**src/rtl/clk_gate_ctrl.sv**
```systemverilog
// Enable sequencer for a SYNC-type BUFGCE. It turns level and counted-burst run requests
// into CE edges that respect settle time and minimum on/off dwell, and acknowledges the gated clock state.
module clk_gate_ctrl #(
  parameter int SETTLE_CYCLES = 3,
  parameter int MIN_ON        = 4,
  parameter int MIN_OFF       = 2,
  parameter int CNT_WIDTH     = 16
) (
  input  logic                 clk,
  input  logic                 rst_n,
  input  logic                 en_req,
  input  logic                 burst_start,
  input  logic [CNT_WIDTH-1:0] burst_len,
  output logic                 ce,
  output logic                 running,
  output logic                 busy,
  output logic                 burst_done
);

  localparam int SET_W = $clog2(SETTLE_CYCLES + 1);
  localparam int ON_W  = $clog2(MIN_ON + 1);
  localparam int OFF_W = $clog2(MIN_OFF + 1);

  typedef enum logic [1:0] {
    ST_OFF,
    ST_STARTING,
    ST_ON,
    ST_STOPPING
  } state_t;

  state_t               state_q, state_d;
  logic                 ce_q, ce_d;
  logic                 running_q, running_d;
  logic                 busy_q, busy_d;
  logic                 burst_done_q, burst_done_d;
  logic [SET_W-1:0]     settle_q, settle_d;
  logic [ON_W-1:0]      on_hold_q, on_hold_d, on_hold_dec;
  logic [OFF_W-1:0]     off_hold_q, off_hold_d, off_hold_dec;
  logic [CNT_WIDTH-1:0] burst_cnt_q, burst_cnt_d;
  logic                 burst_accept;
  logic                 burst_pending;

  assign burst_accept  = burst_start && (burst_len != '0) && (burst_cnt_q == '0);
  assign burst_pending = (burst_cnt_q != '0) || burst_accept;

  // Hold counters hold the dwell still owed after the current cycle, so expiry is checked on the decremented value.
  assign on_hold_dec  = (on_hold_q  != '0) ? on_hold_q  - ON_W'(1)  : '0;
  assign off_hold_dec = (off_hold_q != '0) ? off_hold_q - OFF_W'(1) : '0;

  always_comb begin
    state_d      = state_q;
    ce_d         = ce_q;
    running_d    = running_q;
    settle_d     = settle_q;
    on_hold_d    = on_hold_q;
    off_hold_d   = off_hold_q;
    burst_cnt_d  = burst_cnt_q;
    burst_done_d = 1'b0;

    if (burst_accept) begin
      burst_cnt_d = burst_len;
    end

    case (state_q)
      ST_OFF: begin
        off_hold_d = off_hold_dec;
        if ((off_hold_dec == '0) && (en_req || burst_pending)) begin
          state_d  = ST_STARTING;
          ce_d     = 1'b1;
          settle_d = SET_W'(SETTLE_CYCLES - 1);
        end
      end

      ST_STARTING: begin
        if (settle_q == '0) begin
          state_d   = ST_ON;
          running_d = 1'b1;
          on_hold_d = ON_W'(MIN_ON);
        end else begin
          settle_d = settle_q - SET_W'(1);
        end
      end

      // The burst counter only advances on cycles the gated clock is confirmed running.
      ST_ON: begin
        on_hold_d = on_hold_dec;
        if (burst_cnt_q != '0) begin
          burst_cnt_d  = burst_cnt_q - CNT_WIDTH'(1);
          burst_done_d = (burst_cnt_q == CNT_WIDTH'(1));
        end
        if ((on_hold_dec == '0) && !en_req && (burst_cnt_d == '0)) begin
          state_d   = ST_STOPPING;
          ce_d      = 1'b0;
          running_d = 1'b0;
          settle_d  = SET_W'(SETTLE_CYCLES - 1);
        end
      end

      ST_STOPPING: begin
        if (settle_q == '0) begin
          state_d    = ST_OFF;
          off_hold_d = OFF_W'(MIN_OFF);
        end else begin
          settle_d = settle_q - SET_W'(1);
        end
      end

      default: begin
        state_d   = ST_OFF;
        ce_d      = 1'b0;
        running_d = 1'b0;
      end
    endcase

    busy_d = (state_d != ST_OFF) || (burst_cnt_d != '0);
  end

  always_ff @(posedge clk) begin
    if (!rst_n) begin
      state_q      <= ST_OFF;
      ce_q         <= 1'b0;
      running_q    <= 1'b0;
      busy_q       <= 1'b0;
      burst_done_q <= 1'b0;
      settle_q     <= '0;
      on_hold_q    <= '0;
      off_hold_q   <= OFF_W'(MIN_OFF);
      burst_cnt_q  <= '0;
    end else begin
      state_q      <= state_d;
      ce_q         <= ce_d;
      running_q    <= running_d;
      busy_q       <= busy_d;
      burst_done_q <= burst_done_d;
      settle_q     <= settle_d;
      on_hold_q    <= on_hold_d;
      off_hold_q   <= off_hold_d;
      burst_cnt_q  <= burst_cnt_d;
    end
  end

  assign ce         = ce_q;
  assign running    = running_q;
  assign busy       = busy_q;
  assign burst_done = burst_done_q;

endmodule
```
**config.mk**
```make
export PLATFORM = ihp-sg13g2
export DESIGN_NAME = clk_gate_ctrl
export DESIGN_NICKNAME = d
export VERILOG_FILES = /design/src/rtl/clk_gate_ctrl.sv
export SDC_FILE = /design/constraint.sdc
export NUM_CORES = 1
export LEC_CHECK = 0
export ABC_AREA = 1
export BUFFER_PORTS_ARGS = -buffer_cell sg13g2_buf_2
export CORE_MARGIN = 20
export CORE_UTILIZATION = 42
export CTS_CLUSTER_DIAMETER = 80
export DETAILED_ROUTE_END_ITERATION = 16
export SETUP_SLACK_MARGIN = 0.2
export SYNTH_ARGS = -nofsm -noshare
export SYNTH_HDL_FRONTEND = slang
export SYNTH_SLANG_ARGS = --single-unit
export TNS_END_PERCENT = 10
```
**constraint.sdc**
```tcl
create_clock -name clk -period 3.2 [get_ports clk]
set_input_delay 0.64 -clock clk [delete_from_list [all_inputs] [get_ports clk]]
set_output_delay 0.64 -clock clk [all_outputs]
set_load 0.01 [all_outputs]
```
**ihp-sg13g2_excerpts/config.mk**
```make
# From ihp-sg13g2/config.mk (excerpt)
# The design's config.mk overrides what is set with ?=.
export DONT_USE_CELLS += \
sg13g2_lgcp_1 \
sg13g2_sighold \
sg13g2_slgcp_1 \
sg13g2_dfrbp_2
export IO_PLACER_V ?= Metal2
export IO_PLACER_H ?= Metal3
export MIN_ROUTING_LAYER    ?= Metal2
export MAX_ROUTING_LAYER    ?= Metal5
```
**ihp-sg13g2_excerpts/tech.lef**
```lef
# From ihp-sg13g2/lef/sg13g2_tech.lef (excerpt)
LAYER Metal1
  TYPE ROUTING ;
  DIRECTION HORIZONTAL ;
  PITCH 0.42 ;
  WIDTH 0.16 ;
END Metal1
LAYER Metal2
  TYPE ROUTING ;
  DIRECTION VERTICAL ;
  PITCH 0.48 ;
  WIDTH 0.20 ;
END Metal2
LAYER Metal3
  TYPE ROUTING ;
  DIRECTION HORIZONTAL ;
  PITCH 0.42 ;
  WIDTH 0.20 ;
END Metal3
LAYER Metal4
  TYPE ROUTING ;
  DIRECTION VERTICAL ;
  PITCH 0.48 ;
  WIDTH 0.20 ;
END Metal4
LAYER Metal5
  TYPE ROUTING ;
  DIRECTION HORIZONTAL ;
  PITCH 0.42 ;
  WIDTH 0.20 ;
END Metal5
# From ihp-sg13g2/lef/sg13g2_stdcell.lef (excerpt)
SITE CoreSite
  CLASS CORE ;
  SIZE 0.48 BY 3.78 ;
END CoreSite
```
**ihp-sg13g2_excerpts/setRC.tcl**
```tcl
# From ihp-sg13g2/setRC.tcl (excerpt)
# kohm/um and pF/um, for estimates until the routed wires are extracted.
set_layer_rc -layer Metal2 -resistance 2.53519E-03 -capacitance 1.69121E-04
set_layer_rc -layer Metal3 -resistance 1.54329E-03 -capacitance 1.82832E-04
set_layer_rc -layer Metal4 -resistance 6.31424E-04 -capacitance 1.66454E-04
set_layer_rc -layer Metal5 -resistance 6.84051E-04 -capacitance 8.57431E-05
set_wire_rc -signal -resistance 2.07259E-03 -capacitance 1.73072E-04
set_wire_rc -clock -resistance 2.48603E-03 -capacitance 1.44812E-04
```
**ihp-sg13g2_excerpts/cells.lib**
```liberty
/* Excerpt of the cell library that the flow read, with its values unchanged. It holds, for a
   selection of cell families, the type with the most instances after synthesis of the first run. It
   also covers part of the worst setup path after layout of the first run. Some of that path's arcs
   have their delay table, with only the index points near the path's slews and loads. Where several
   tables fit an arc's edges, the slowest sets its delay; tables that set no delay on this path are
   left out. Everything else is left out. */
/* ihp-sg13g2/lib/sg13g2_stdcell_typ_1p20V_25C.lib */
library (sg13g2_stdcell_typ_1p20V_25C) {
  delay_model : table_lookup;
  capacitive_load_unit (1,pf);
  leakage_power_unit : "1pW";
  time_unit : "1ns";
  voltage_unit : "1V";
  nom_temperature : 25;
  nom_voltage : 1.2;
  operating_conditions (sg13g2_stdcell_typ_1p20V_25C) {
    process : 1;
    temperature : 25;
    voltage : 1.2;
  }
  lu_table_template (TIMING_DELAY_7x7ds1) {
    variable_1 : input_net_transition;
    variable_2 : total_output_net_capacitance;
  }
  cell (sg13g2_a21oi_1) {
    area : 9.072;
    pin (Y) {
      direction : "output";
      function : "!((A1*A2)+B1)";
      max_capacitance : 0.3;
      timing () {
        related_pin : "A1";
        timing_sense : negative_unate;
        timing_type : combinational;
        cell_rise (TIMING_DELAY_7x7ds1) {
          index_1 ("0.0186, 0.0966, 0.174");
          index_2 ("0.001, 0.0234, 0.039");
          values ( \
            "0.0469102, 0.178703, 0.268736", \
            "0.0726478, 0.211162, 0.301619", \
            "0.0867366, 0.238452, 0.33006" \
          );
        }
      }
    }
    pin (A1) {
      direction : "input";
      capacitance : 0.00301392;
      rise_capacitance : 0.00298592;
      fall_capacitance : 0.00304192;
    }
    pin (A2) {
      direction : "input";
      capacitance : 0.00304949;
      rise_capacitance : 0.00309582;
      fall_capacitance : 0.00300316;
    }
    pin (B1) {
      direction : "input";
      capacitance : 0.00287829;
      rise_capacitance : 0.0029488;
      fall_capacitance : 0.00280779;
    }
  }
  cell (sg13g2_buf_1) {
    area : 7.2576;
    pin (X) {
      direction : "output";
      function : "A";
      max_capacitance : 0.3;
      timing () {
        related_pin : "A";
        timing_sense : positive_unate;
        timing_type : combinational;
        cell_fall (TIMING_DELAY_7x7ds1) {
          index_1 ("0.3294, 0.6408");
          index_2 ("0.0234, 0.039");
          values ( \
            "0.194589, 0.229552", \
            "0.237272, 0.27227" \
          );
        }
      }
    }
    pin (A) {
      direction : "input";
      capacitance : 0.00226339;
      rise_capacitance : 0.00229273;
      fall_capacitance : 0.00223405;
    }
  }
  cell (sg13g2_dfrbpq_1) {
    area : 48.9888;
    cell_leakage_power : 510.516;
    pin (Q) {
      direction : "output";
      function : "IQ";
      max_capacitance : 0.3;
      timing () {
        related_pin : "CLK";
        timing_sense : non_unate;
        timing_type : rising_edge;
        cell_fall (TIMING_DELAY_7x7ds1) {
          index_1 ("0.0186, 0.0966, 0.174");
          index_2 ("0.001, 0.0234, 0.039");
          values ( \
            "0.154285, 0.209118, 0.243731", \
            "0.191894, 0.246853, 0.281603", \
            "0.217177, 0.272107, 0.306819" \
          );
        }
      }
    }
    pin (CLK) {
      direction : "input";
      capacitance : 0.00276968;
      rise_capacitance : 0.00296935;
      fall_capacitance : 0.00253673;
    }
    pin (D) {
      direction : "input";
      capacitance : 0.00141962;
      rise_capacitance : 0.00140953;
      fall_capacitance : 0.00142972;
    }
    pin (RESET_B) {
      direction : "input";
      capacitance : 0.00508666;
      rise_capacitance : 0.00509659;
      fall_capacitance : 0.00507838;
    }
    ff (IQ,IQN) {
      clear : "RESET_B'";
      clocked_on : "CLK";
      next_state : "D";
    }
  }
  cell (sg13g2_inv_1) {
    area : 5.4432;
    cell_leakage_power : 63.0032;
    pin (Y) {
      direction : "output";
      function : "!(A)";
      max_capacitance : 0.3;
      timing () {
        related_pin : "A";
        timing_sense : negative_unate;
        timing_type : combinational;
        cell_fall (TIMING_DELAY_7x7ds1) {
          index_1 ("0.0966, 0.174");
          index_2 ("0.001, 0.0234");
          values ( \
            "0.0396842, 0.11785", \
            "0.0504068, 0.151895" \
          );
        }
      }
    }
    pin (A) {
      direction : "input";
      capacitance : 0.00286745;
      rise_capacitance : 0.0029192;
      fall_capacitance : 0.00281571;
    }
  }
  cell (sg13g2_nand2_1) {
    area : 7.2576;
    cell_leakage_power : 81.2456;
    pin (Y) {
      direction : "output";
      function : "!(A*B)";
      max_capacitance : 0.3;
    }
    pin (A) {
      direction : "input";
      capacitance : 0.00288593;
      rise_capacitance : 0.00292764;
      fall_capacitance : 0.00284422;
    }
    pin (B) {
      direction : "input";
      capacitance : 0.00297812;
      rise_capacitance : 0.00309603;
      fall_capacitance : 0.0028602;
    }
  }
  cell (sg13g2_nand4_1) {
    area : 10.8864;
    pin (Y) {
      direction : "output";
      function : "!(A*B*C*D)";
      max_capacitance : 0.3;
      timing () {
        related_pin : "C";
        timing_sense : negative_unate;
        timing_type : combinational;
        cell_fall (TIMING_DELAY_7x7ds1) {
          index_1 ("0.0966, 0.174");
          index_2 ("0.001, 0.0234, 0.039");
          values ( \
            "0.10484, 0.287102, 0.410026", \
            "0.122763, 0.31317, 0.436788" \
          );
        }
      }
    }
    pin (A) {
      direction : "input";
      capacitance : 0.00287103;
      rise_capacitance : 0.00290247;
      fall_capacitance : 0.00283958;
    }
    pin (B) {
      direction : "input";
      capacitance : 0.00301034;
      rise_capacitance : 0.00310698;
      fall_capacitance : 0.00291369;
    }
    pin (C) {
      direction : "input";
      capacitance : 0.00302907;
      rise_capacitance : 0.00313842;
      fall_capacitance : 0.00291972;
    }
    pin (D) {
      direction : "input";
      capacitance : 0.00299934;
      rise_capacitance : 0.00312127;
      fall_capacitance : 0.00287742;
    }
  }
  cell (sg13g2_nor2_1) {
    area : 7.2576;
    cell_leakage_power : 82.9235;
    pin (Y) {
      direction : "output";
      function : "!(A+B)";
      max_capacitance : 0.3;
      timing () {
        related_pin : "B";
        timing_sense : negative_unate;
        timing_type : combinational;
        cell_fall (TIMING_DELAY_7x7ds1) {
          index_1 ("0.0186, 0.0966");
          index_2 ("0.001, 0.0234, 0.039");
          values ( \
            "0.0219387, 0.0737406, 0.108211", \
            "0.0431965, 0.119781, 0.157191" \
          );
        }
      }
    }
    pin (A) {
      direction : "input";
      capacitance : 0.00304068;
      rise_capacitance : 0.00301218;
      fall_capacitance : 0.00306918;
    }
    pin (B) {
      direction : "input";
      capacitance : 0.00291906;
      rise_capacitance : 0.00299277;
      fall_capacitance : 0.00284534;
    }
  }
  cell (sg13g2_o21ai_1) {
    area : 9.072;
    pin (Y) {
      direction : "output";
      function : "!((A1+A2)*B1)";
      max_capacitance : 0.3;
      timing () {
        related_pin : "B1";
        timing_sense : negative_unate;
        timing_type : combinational;
        when : "(!A1 * A2)";
        cell_rise (TIMING_DELAY_7x7ds1) {
          index_1 ("0.0186, 0.0966");
          index_2 ("0.001, 0.0234, 0.039");
          values ( \
            "0.0262113, 0.103863, 0.156151", \
            "0.049992, 0.147256, 0.200681" \
          );
        }
      }
    }
    pin (A1) {
      direction : "input";
      capacitance : 0.00337155;
      rise_capacitance : 0.00346418;
      fall_capacitance : 0.00327892;
    }
    pin (A2) {
      direction : "input";
      capacitance : 0.0033406;
      rise_capacitance : 0.00352754;
      fall_capacitance : 0.00315366;
    }
    pin (B1) {
      direction : "input";
      capacitance : 0.00320963;
      rise_capacitance : 0.00329962;
      fall_capacitance : 0.00311964;
    }
  }
}
```
# Word level (Yosys, flattened, before mapping)
# Index checks and enable logic that the tools add are counted.
[op_classes]
add_sub_neg = 4
n_eq_ne = 9
n_mux = 24
n_reduce_logical = 31
[op_table]
columns = ["cell", "count"]
rows = [
  ["$mux 16", 4],
  ["$reduce_bool 16->1", 3],
  ["$logic_not 16->1", 2],
  ["$mux 2", 9],
  ["$eq 16x1->1 const B", 1],
  ["$sub 16x1->16 const B", 1],
  ["$reduce_and 3->1", 4],
  ["$ne 2x2->1 const B", 5],
  ["$reduce_bool 2->1", 5],
  ["$pmux 2 s4", 1],
  ["$logic_not 2->1", 3],
  ["$mux 3", 2],
  ["$pmux 2 s3", 1],
  ["$pmux 3 s2", 1],
  ["$logic_and 1x1->1", 5],
  ["$eq 2x2->1 const B", 2],
  ["$pmux 1 s2", 2],
  ["$pmux 2 s2", 1],
  ["$reduce_and 2->1", 2],
  ["$sub 2x1->2 const B", 2],
  ["$logic_not 3->1", 1],
  ["$logic_or 1x1->1", 3],
  ["$mux 1", 3],
  ["$reduce_bool 3->1", 1],
  ["4 further kinds", 4],
]
[totals]
regBits = 29
out_inout_bits = 4
word_cells = 77

# Longest topological paths before layout
# Gate-level depths: netlist of the first run.
[logic_depth]
word_depth = 12
depth_mapped = 15

# Worst setup path after synthesis of the first run
# OpenSTA, ideal clock, no wires.
[synth_timing]
path_type = "input-to-reg"
start = "input burst_len[13]"
end = "register busy_q (netlist: busy)"
arrival_ps = 1540
required_ps = 3074
setup_slack_ps = 1534
cell_stages = 14
n_path_buf = 1
path_cell_list = "nor2_1 nand2_1 nor2b_1 nand2_1 nor2b_1 nor2b_1 nand2_1 buf_8 nand2_1 nor3_2 nand3_1 nand3_1 inv_1 a21oi_1"
[synth_via]
elab_chain_len = 12
elab_cells_between_ends = 18
cone_classes = "mux: 7; reduce/logical: 11"
[synth_lines]
columns = ["element", "line", "rtl"]
rows = [
  ["start, declared", "13", "input logic [CNT_WIDTH-1:0] burst_len,"],
  ["$reduce_bool 16->1", "43", "assign burst_accept = burst_start && (burst_len != '0) && (burst_cnt_q == '0);"],
  ["$logic_and 1x1->1 (2 in a row)", "43", ""],
  ["$mux 16", "60", "if (burst_accept) begin"],
  ["$mux 16", "87", "if (burst_cnt_q != '0) begin"],
  ["$mux 16", "64", "case (state_q)"],
  ["$logic_not 16->1", "91", "if ((on_hold_dec == '0) && !en_req && (burst_cnt_d == '0)) begin"],
  ["$logic_and 1x1->1", "91", ""],
  ["$mux 2", "91", ""],
  ["$pmux 2 s4", "64", ""],
  ["$reduce_bool 2->1", "115", "busy_d = (state_d != ST_OFF) || (burst_cnt_d != '0);"],
  ["$logic_or 1x1->1 (*)", "115", ""],
  ["end signal, assigned", "133", "busy_q <= busy_d;"],
  ["end, declared", "34", "logic busy_q, busy_d;"],
]
# Mark *: on every way between the ends. The rest lies on a longest branch, timed or not. The select of a mux whose other input is x is not followed.
# A chain may end at the register's enable or synchronous reset.

# Worst setup path in the final report of the first run
[layout_timing]
start = "register burst_cnt_q[6]"
end = "register busy_q (netlist: busy)"
[layout_via]
elab_chain_len = 11
elab_cells_between_ends = 19
cone_classes = "add/sub: 1; mux: 7; reduce/logical: 11"
[layout_lines]
columns = ["element", "line", "rtl"]
rows = [
  ["start, declared", "39", "logic [CNT_WIDTH-1:0] burst_cnt_q, burst_cnt_d;"],
  ["start signal, assigned", "138", "burst_cnt_q <= burst_cnt_d;"],
  ["branches (longest 10 deep; another with $sub 16x1->16)", "-", ""],
  ["$logic_or 1x1->1 (*)", "115", ""],
]
# Mark *: on every way between the ends. The select of a mux whose other input is x is not followed.

# Cells and area after synthesis of the first run, for the excerpt's cell types
[synth_cell_usage]
columns = ["lib_cell", "count", "total_area_um2"]
rows = [
  ["nand2_1", 88, 638.7],
  ["nor2_1", 72, 522.5],
  ["inv_1", 33, 179.6],
  ["dfrbpq_1", 29, 1420.7],
  ["a21oi_1", 15, 136.1],
  ["o21ai_1", 9, 81.6],
  ["buf_1", 4, 29.0],
  ["nand4_1", 3, 32.7],
  ["other types (17)", 71, 729.3],
  ["total", 324, 3770.2],
]

# Cell delays on the worst setup path of the routed design of the first run
# Extracted parasitics: loads include the wires, and delays are computed at the effective capacitance, not at the whole load.
[layout_launch]
path_type = "reg-to-reg"
launch_clock_arrival_ns = 0.2208
[layout_path_arcs]
columns = ["lib_cell", "arc", "edges", "wire_delay_in_ns", "in_slew_ns", "load_cap_pF", "arc_delay_ns"]
rows = [
  ["dfrbpq_1", "CLK->Q", "rise->fall", 0.0000, 0.0390, 0.0145, 0.1971],
  ["nor2_1", "A->Y", "fall->rise", 0.0001, 0.0526, 0.0148, 0.1347],
  ["inv_1", "A->Y", "rise->fall", 0.0002, 0.1377, 0.0124, 0.0913],
  ["nor2_1", "B->Y", "fall->rise", 0.0001, 0.0670, 0.0186, 0.1592],
  ["nand4_1", "C->Y", "rise->fall", 0.0003, 0.1700, 0.0288, 0.3542],
  ["buf_1", "A->X", "fall->fall", 0.0004, 0.3432, 0.0361, 0.2247],
  ["nor2_1", "A->Y", "fall->rise", 0.0003, 0.1195, 0.0261, 0.2274],
  ["nand2_1", "A->Y", "rise->fall", 0.0002, 0.2278, 0.0042, 0.0928],
  ["o21ai_1", "B1->Y", "fall->rise", 0.0000, 0.0688, 0.0037, 0.0522],
  ["nor2_1", "B->Y", "rise->fall", 0.0000, 0.0844, 0.0177, 0.0938],
  ["nand2_1", "B->Y", "fall->rise", 0.0003, 0.0741, 0.0041, 0.0553],
  ["nor2_1", "B->Y", "rise->fall", 0.0000, 0.0402, 0.0039, 0.0355],
  ["nor2b_1", "B_N->Y", "fall->fall", 0.0000, 0.0274, 0.0042, 0.0704],
  ["a21oi_1", "A1->Y", "fall->rise", 0.0000, 0.0268, 0.0020, 0.0556],
]
[layout_capture]
arrival_ns = 2.0672
required_ns = 3.3000
setup_slack_ns = 1.2328

==> flow_summary_export.csv, run 1 <==
group,metric,value,unit
route,dr.first_iter.drc_count,97,
route,viasPerCell,5.33,
cells_and_area,multi_input_area,2070,sq um
route,wl_per_cell,19.2,um
clock_network,clk_latency,220,ps
route,drc,0,
setup_path,crit_type,"register to register",
timing,slew_headroom,86.3,%
synthesis,syn_inst,324,
global_routing,grtUsageTotal,6.10,%
synthesis,yosysWarnings,1,
setup_path,worstPathArrival,2070,ps
timing,worst_pin_slew,343,ps
clock_network,post-cts-setup-buffers,0,
route,routed_wl,7.49,mm
clock_network,cts.sinks,29,
timing,grt_setup_unrepaired,"false",
cells_and_area,syn2layout_area_growth,14.5,%
cells_and_area,diodes,0,
floorplan,num_io_pins,24,
floorplan,core,8580,sq um
floorplan,num_rows,24,
floorplan,die-width,135,um
place,dpl.hpwl,6.05,mm
setup_path,crit_fanout,8,
cells_and_area,final_cell_mix,"nand2_1, nor2_1, inv_1",
timing,post-route-period-util,61.5,%
cells_and_area,finish.net_count,410,
timing,finalSetupViolations,0,
global_routing,antenna_found_initial,0,
timing,drv_fanout,0,
clock_network,clk_pin_slew,40,ps
timing,finalCriticalPeriod,1970,ps
cells_and_area,fillCellCount,544,
global_routing,grt_max_degree,9,
cells_and_area,drive_gt1_share,10.5,%
cells_and_area,seq_area,1420,sq um
route,routed-wl-metal4,217,um
clock_network,cts.htree.levels,3,
floorplan,start_util,44.0,%
setup_path,reg2reg_from,"burst_cnt_q[6]$_SDFF_PN0_",
setup_path,cp-end-kind,"register",
floorplan,dieHeight,135,um
route,vias,2084,
synthesis,synth.distinct_cells,25,
setup_path,crit_slowest_cell,"nand4_1",
setup_path,max_stage_delay,350,ps
setup_path,timing.critical_path.max_delay_family,"simple AND/OR/NAND/NOR gates",
synthesis,netlist_area,3770,sq um
global_routing,grt_pass1_wl,12.0,mm
timing,hold_viol_final,0,
floorplan,num_tap_cells,0,
cells_and_area,mostFrequentLayoutCell,"nand2_1",
route,antenna_left,0,
setup_path,cp-startpoint,"burst_cnt_q[6]$_SDFF_PN0_",
route,wl_metal2,3.68,mm
clock_network,clk_path_buf_depth,2,
setup_path,critPathBufInv,2,
worst_hold_path,hold_path_startpoint,"on_hold_q[0]$_SDFFE_PN0P_",
clock_network,numCtsBuffers,9,
route,metal3_length,3.60,mm
timing,finClkSkew,4.11,ps
setup_path,crit_top_cell,"nor2_1",
timing,finalSetupTns,0,ps
global_routing,grt_pass1_vias,2073,
outcome,status,"finished clean",
floorplan,die_area,18200,sq um
clock_network,cts_hold_buf,0,
synthesis,ys.flop_type,"dfrbpq_1",
global_routing,grt_overflow,0,
synthesis,syn_avg_cell_area,11.6,sq um
clock_network,cts-root-buf,"buf_4",
timing,maxSlewViolCount,0,
route,drtPass1Iterations,4,
setup_path,crit_path_start_kind,"register",
synthesis,yosysSeqAreaShare,37.7,%
setup_path,cp_data_required_time,3300,ps
place,numPortBuffers,23,
setup_path,cp_cell_sequence,"nor2_1 > inv_1 > nor2_1 > nand4_1 > buf_1 > nor2_1 > nand2_1 > o21ai_1 > nor2_1 > nand2_1 > nor2_1 > nor2b_1 > a21oi_1",
clock_network,cts.repair.resized,0,
place,gp_congestion,0.501,
clock_network,cts_tree,"done",
job,max_cap_violations,0,
timing,max_freq,508,MHz
worst_hold_path,hold_class,"register to register",
synthesis,synth_seq_cells,29,
routing by layer:
layer / vias to the layer above / GRT usage, % / part of all wire (%)
Metal5: - / 0 / 0
Metal4: 0 / 0 / 2.9
Metal3: 44 / 10.4 / 48
Metal2: 898 / 14.5 / 49
Metal1: 1142 / - / -
cell usage after synthesis (3+ instances only):
cell type | count | area share, %
nand2_1 | 88 | 17
nor2_1 | 72 | 14
inv_1 | 33 | 4.8
dfrbpq_1 | 29 | 38
nand3_1 | 23 | 5.5
nor2b_1 | 16 | 3.8
a21oi_1 | 15 | 3.6
nor3_1 | 9 | 2.2
o21ai_1 | 9 | 2.2
nor2_2 | 5 | 1.4
buf_1 | 4 | 0.77
nand4_1 | 3 | 0.87
metrics by stage:
stage / cell area [sq um] / util [%] / setup WS (ps) / hold WS, ps / std cells
after global placement: 4170 / 48.6 / 1140 / 292 / 379
after floorplan: 3970 / - / 1530 / 271 / 352
final: 4320 / 50.3 / 1230 / 306 / 391
after detailed placement: 4170 / 48.6 / 1130 / 296 / 379
after CTS: 4320 / 50.3 / 1240 / 308 / 391
after global routing: 4320 / 50.3 / 971 / 317 / 391
final timing paths:
path         cells after the start                   endpoint  slack, ps
min reg2reg                      1  on_hold_q[0]$_SDFFE_PN0P_        310
max reg2reg                     13            busy$_SDFF_PN0_       1230
min                              1  on_hold_q[0]$_SDFFE_PN0P_        310
max                             13            busy$_SDFF_PN0_       1230
registers in the layout (all words and copies together), names as in the netlist, 2 cells and up:
register and count:
state_q 2, off_hold_q 2, on_hold_q 3, settle_q 2, burst_cnt_q 16
cell type report:
type	instances	share of cell area [%]
clock inverters	3	0.378
tie cells	29	4.87
multi-input cells	254	48.0
repair buffers	34	6.68
clock buffers	9	3.03
inverters	33	4.16
flip-flops and latches	29	32.9
kinds of logic after synthesis:
kind of cell | after synthesis | synth area share (%)
simple gates | 225 | 47.5
buf+inv | 40 | 7.17
other cells | 1 | 0.192
flops | 29 | 37.7
xor+xnor | 2 | 0.770
compound gates | 27 | 6.69
Power of run 1 is not shown: default switching activity piles up to over one toggle a cycle in this logic, so the estimate is an artifact.
==> inputs of run 2 (changes only) <==
==> constraint.sdc (replaced) <==
create_clock -name clk -period 2.1 [get_ports clk]
set_input_delay 0.42 -clock clk [delete_from_list [all_inputs] [get_ports clk]]
set_output_delay 0.42 -clock clk [all_outputs]
set_load 0.01 [all_outputs]
==> run 2 against run 1 <==
Cell area is 2.1% higher. Flip-flop and latch count stayed put. Worst hold slack better by 2.9 ps. Via count is 1.2% higher. Clock skew is 2.2 ps higher. Maximum frequency is 13% higher. Setup slack worse by 870 ps. Global-route usage is 0.13 points higher. Routed wire length is 2.2% higher. Count of clock-buffer cells in the layout stayed put.
==> flow_summary_export.csv, run 2 (synthesis results as in run 1) <==
group,metric,value,unit
outcome,status,"finished clean",
clock_network,cts.sinks,29,
place,gp_congestion,0.501,
setup_path,crit_fanout,7,
route,dr.first_iter.drc_count,116,
timing,slew_headroom,91.0,%
timing,finalSetupTns,0,ps
floorplan,dieHeight,135,um
place,numPortBuffers,23,
setup_path,crit_slowest_cell,"dfrbpq_1",
setup_path,reg2reg_from,"burst_cnt_q[0]$_SDFF_PN0_",
cells_and_area,drive_gt1_share,11.2,%
route,routed_wl,7.66,mm
timing,worst_pin_slew,226,ps
worst_hold_path,hold_class,"register to register",
setup_path,crit_cells,13,
cells_and_area,mostFrequentLayoutCell,"nand2_1",
floorplan,num_tap_cells,0,
floorplan,die_area,18200,sq um
cells_and_area,largest_reg_flops,16,
cells_and_area,final_cell_mix,"nand2_1, nor2_1, inv_1",
route,wl_metal2,3.96,mm
global_routing,grtUsageTotal,6.23,%
clock_network,numCtsBuffers,9,
timing,post-route-period-util,82.7,%
setup_path,worstPathArrival,1840,ps
timing,maxSlewViolCount,0,
setup_path,crit_type,"register to register",
setup_path,critPathBufInv,2,
cells_and_area,fillCellCount,554,
route,drtPass1Iterations,4,
global_routing,antenna_found_initial,0,
timing,max_freq,576,MHz
clock_network,cts_hold_buf,0,
floorplan,start_util,44.0,%
cells_and_area,diodes,0,
setup_path,reg2reg_depth,13,
route,vias,2109,
floorplan,core,8580,sq um
timing,drv_fanout,0,
route,routed-wl-metal4,97,um
clock_network,clk_pin_slew,40,ps
route,antenna_left,0,
global_routing,grt_max_degree,9,
setup_path,crit_path_end,"busy$_SDFF_PN0_",
setup_path,reg2reg_setup_slack,360,ps
job,max_cap_violations,0,
timing,grt_setup_unrepaired,"false",
timing,hold_viol_final,0,
timing,finClkSkew,6.33,ps
cells_and_area,regMostFlops,"burst_cnt_q",
global_routing,grt_pass1_vias,2189,
cells_and_area,finish.net_count,420,
route,metal3_length,3.60,mm
setup_path,max_stage_delay,200,ps
global_routing,grt_overflow,0,
cells_and_area,top_regs,"burst_cnt_q (16), on_hold_q (3)",
clock_network,clk_path_buf_depth,2,
clock_network,cts.htree.levels,3,
setup_path,cp-startpoint,"burst_cnt_q[0]$_SDFF_PN0_",
setup_path,crit_path_start_kind,"register",
clock_network,clk_latency,230,ps
floorplan,num_rows,24,
clock_network,cts-root-buf,"buf_4",
global_routing,grt_pass1_wl,12.3,mm
floorplan,die-width,135,um
setup_path,rr_endpoint,"busy$_SDFF_PN0_",
setup_path,timing.critical_path.max_delay_family,"simple AND/OR/NAND/NOR gates",
setup_path,cp_data_required_time,2210,ps
place,dpl.hpwl,6.18,mm
setup_path,cp-end-kind,"register",
floorplan,num_io_pins,24,
cells_and_area,syn2layout_area_growth,17.0,%
timing,finalSetupViolations,0,
timing,finalCriticalPeriod,1740,ps
route,wl_per_cell,19.1,um
setup_path,cp_cell_sequence,"nor2_2 > nand2_2 > nor2b_2 > nand4_1 > buf_1 > buf_1 > o21ai_1 > nand3_1 > nor2_1 > nand2_1 > nor2_1 > nor2b_1 > a21oi_1",
route,drc,0,
route,viasPerCell,5.26,
clock_network,cts_tree,"done",
[run 2: cell count changes in the layout (fill, tap and decap cells not counted), sizes merged]
cell / change
buf: +10
[run 2: worst reg2reg max path, stage by stage, from the launching register on]
cell,delay (ps)
dfrbpq_1,200
nor2_2,130
nand2_2,120
nor2b_2,130
nand4_1,170
buf_1,120
buf_1,150
o21ai_1,160
nand3_1,90
nor2_1,70
nand2_1,50
nor2_1,70
nor2b_1,110
a21oi_1,60
[run 2: final cells by class]
type	instances	area, sq um	share of cell area, %
Multi-Input combinational cell	254	2080	47.2
Sequential cell	29	1420	32.2
Clock buffer	9	131	2.96
Timing Repair Buffer	44	370	8.39
Tie cell	29	210	4.77
Inverter	33	180	4.07
Clock inverter	3	16.3	0.370
[run 2: worst min path at each step]
stage                                      endpoint  cells after the start  slack (ps)                       from
after CTS                 on_hold_q[0]$_SDFFE_PN0P_                      1         310  on_hold_q[0]$_SDFFE_PN0P_
final                     on_hold_q[0]$_SDFFE_PN0P_                      1         310  on_hold_q[0]$_SDFFE_PN0P_
after global placement    on_hold_q[0]$_SDFFE_PN0P_                      1         290  on_hold_q[0]$_SDFFE_PN0P_
after detailed placement  on_hold_q[0]$_SDFFE_PN0P_                      1         300  on_hold_q[0]$_SDFFE_PN0P_
after floorplan           on_hold_q[0]$_SDFFE_PN0P_                      1         270  on_hold_q[0]$_SDFFE_PN0P_
after global routing      on_hold_q[0]$_SDFFE_PN0P_                      1         330  on_hold_q[0]$_SDFFE_PN0P_
[run 2: routing by layer]
metal   track usage (%)  vias to the layer above  part of all wire [%]
Metal1                -                     1161                     -
Metal2             15.0                      931                    52
Metal3             10.5                       17                    47
Metal4                0                        0                   1.3
Metal5                0                        -                     0
[run 2: metrics by stage]
step | util (%) | hold slack, ps | cells | setup slack [ps] | cell area (sq um)
after floorplan | - | 271 | 352 | 654 | 3970
after global placement | 48.7 | 293 | 380 | 280 | 4180
after detailed placement | 48.7 | 302 | 380 | 267 | 4180
after CTS | 50.4 | 313 | 392 | 257 | 4330
after global routing | 51.4 | 334 | 401 | 205 | 4410
final | 51.4 | 309 | 401 | 364 | 4410
[run 2: what timing repair did]
action | CTS | global route
hold endpoints to repair | 0 | 0
setup buffers | 0 | 9
endpoints found under the setup margin | 0 | 6
resized for setup | 0 | 3
Power of run 2 is left out for the same reason.
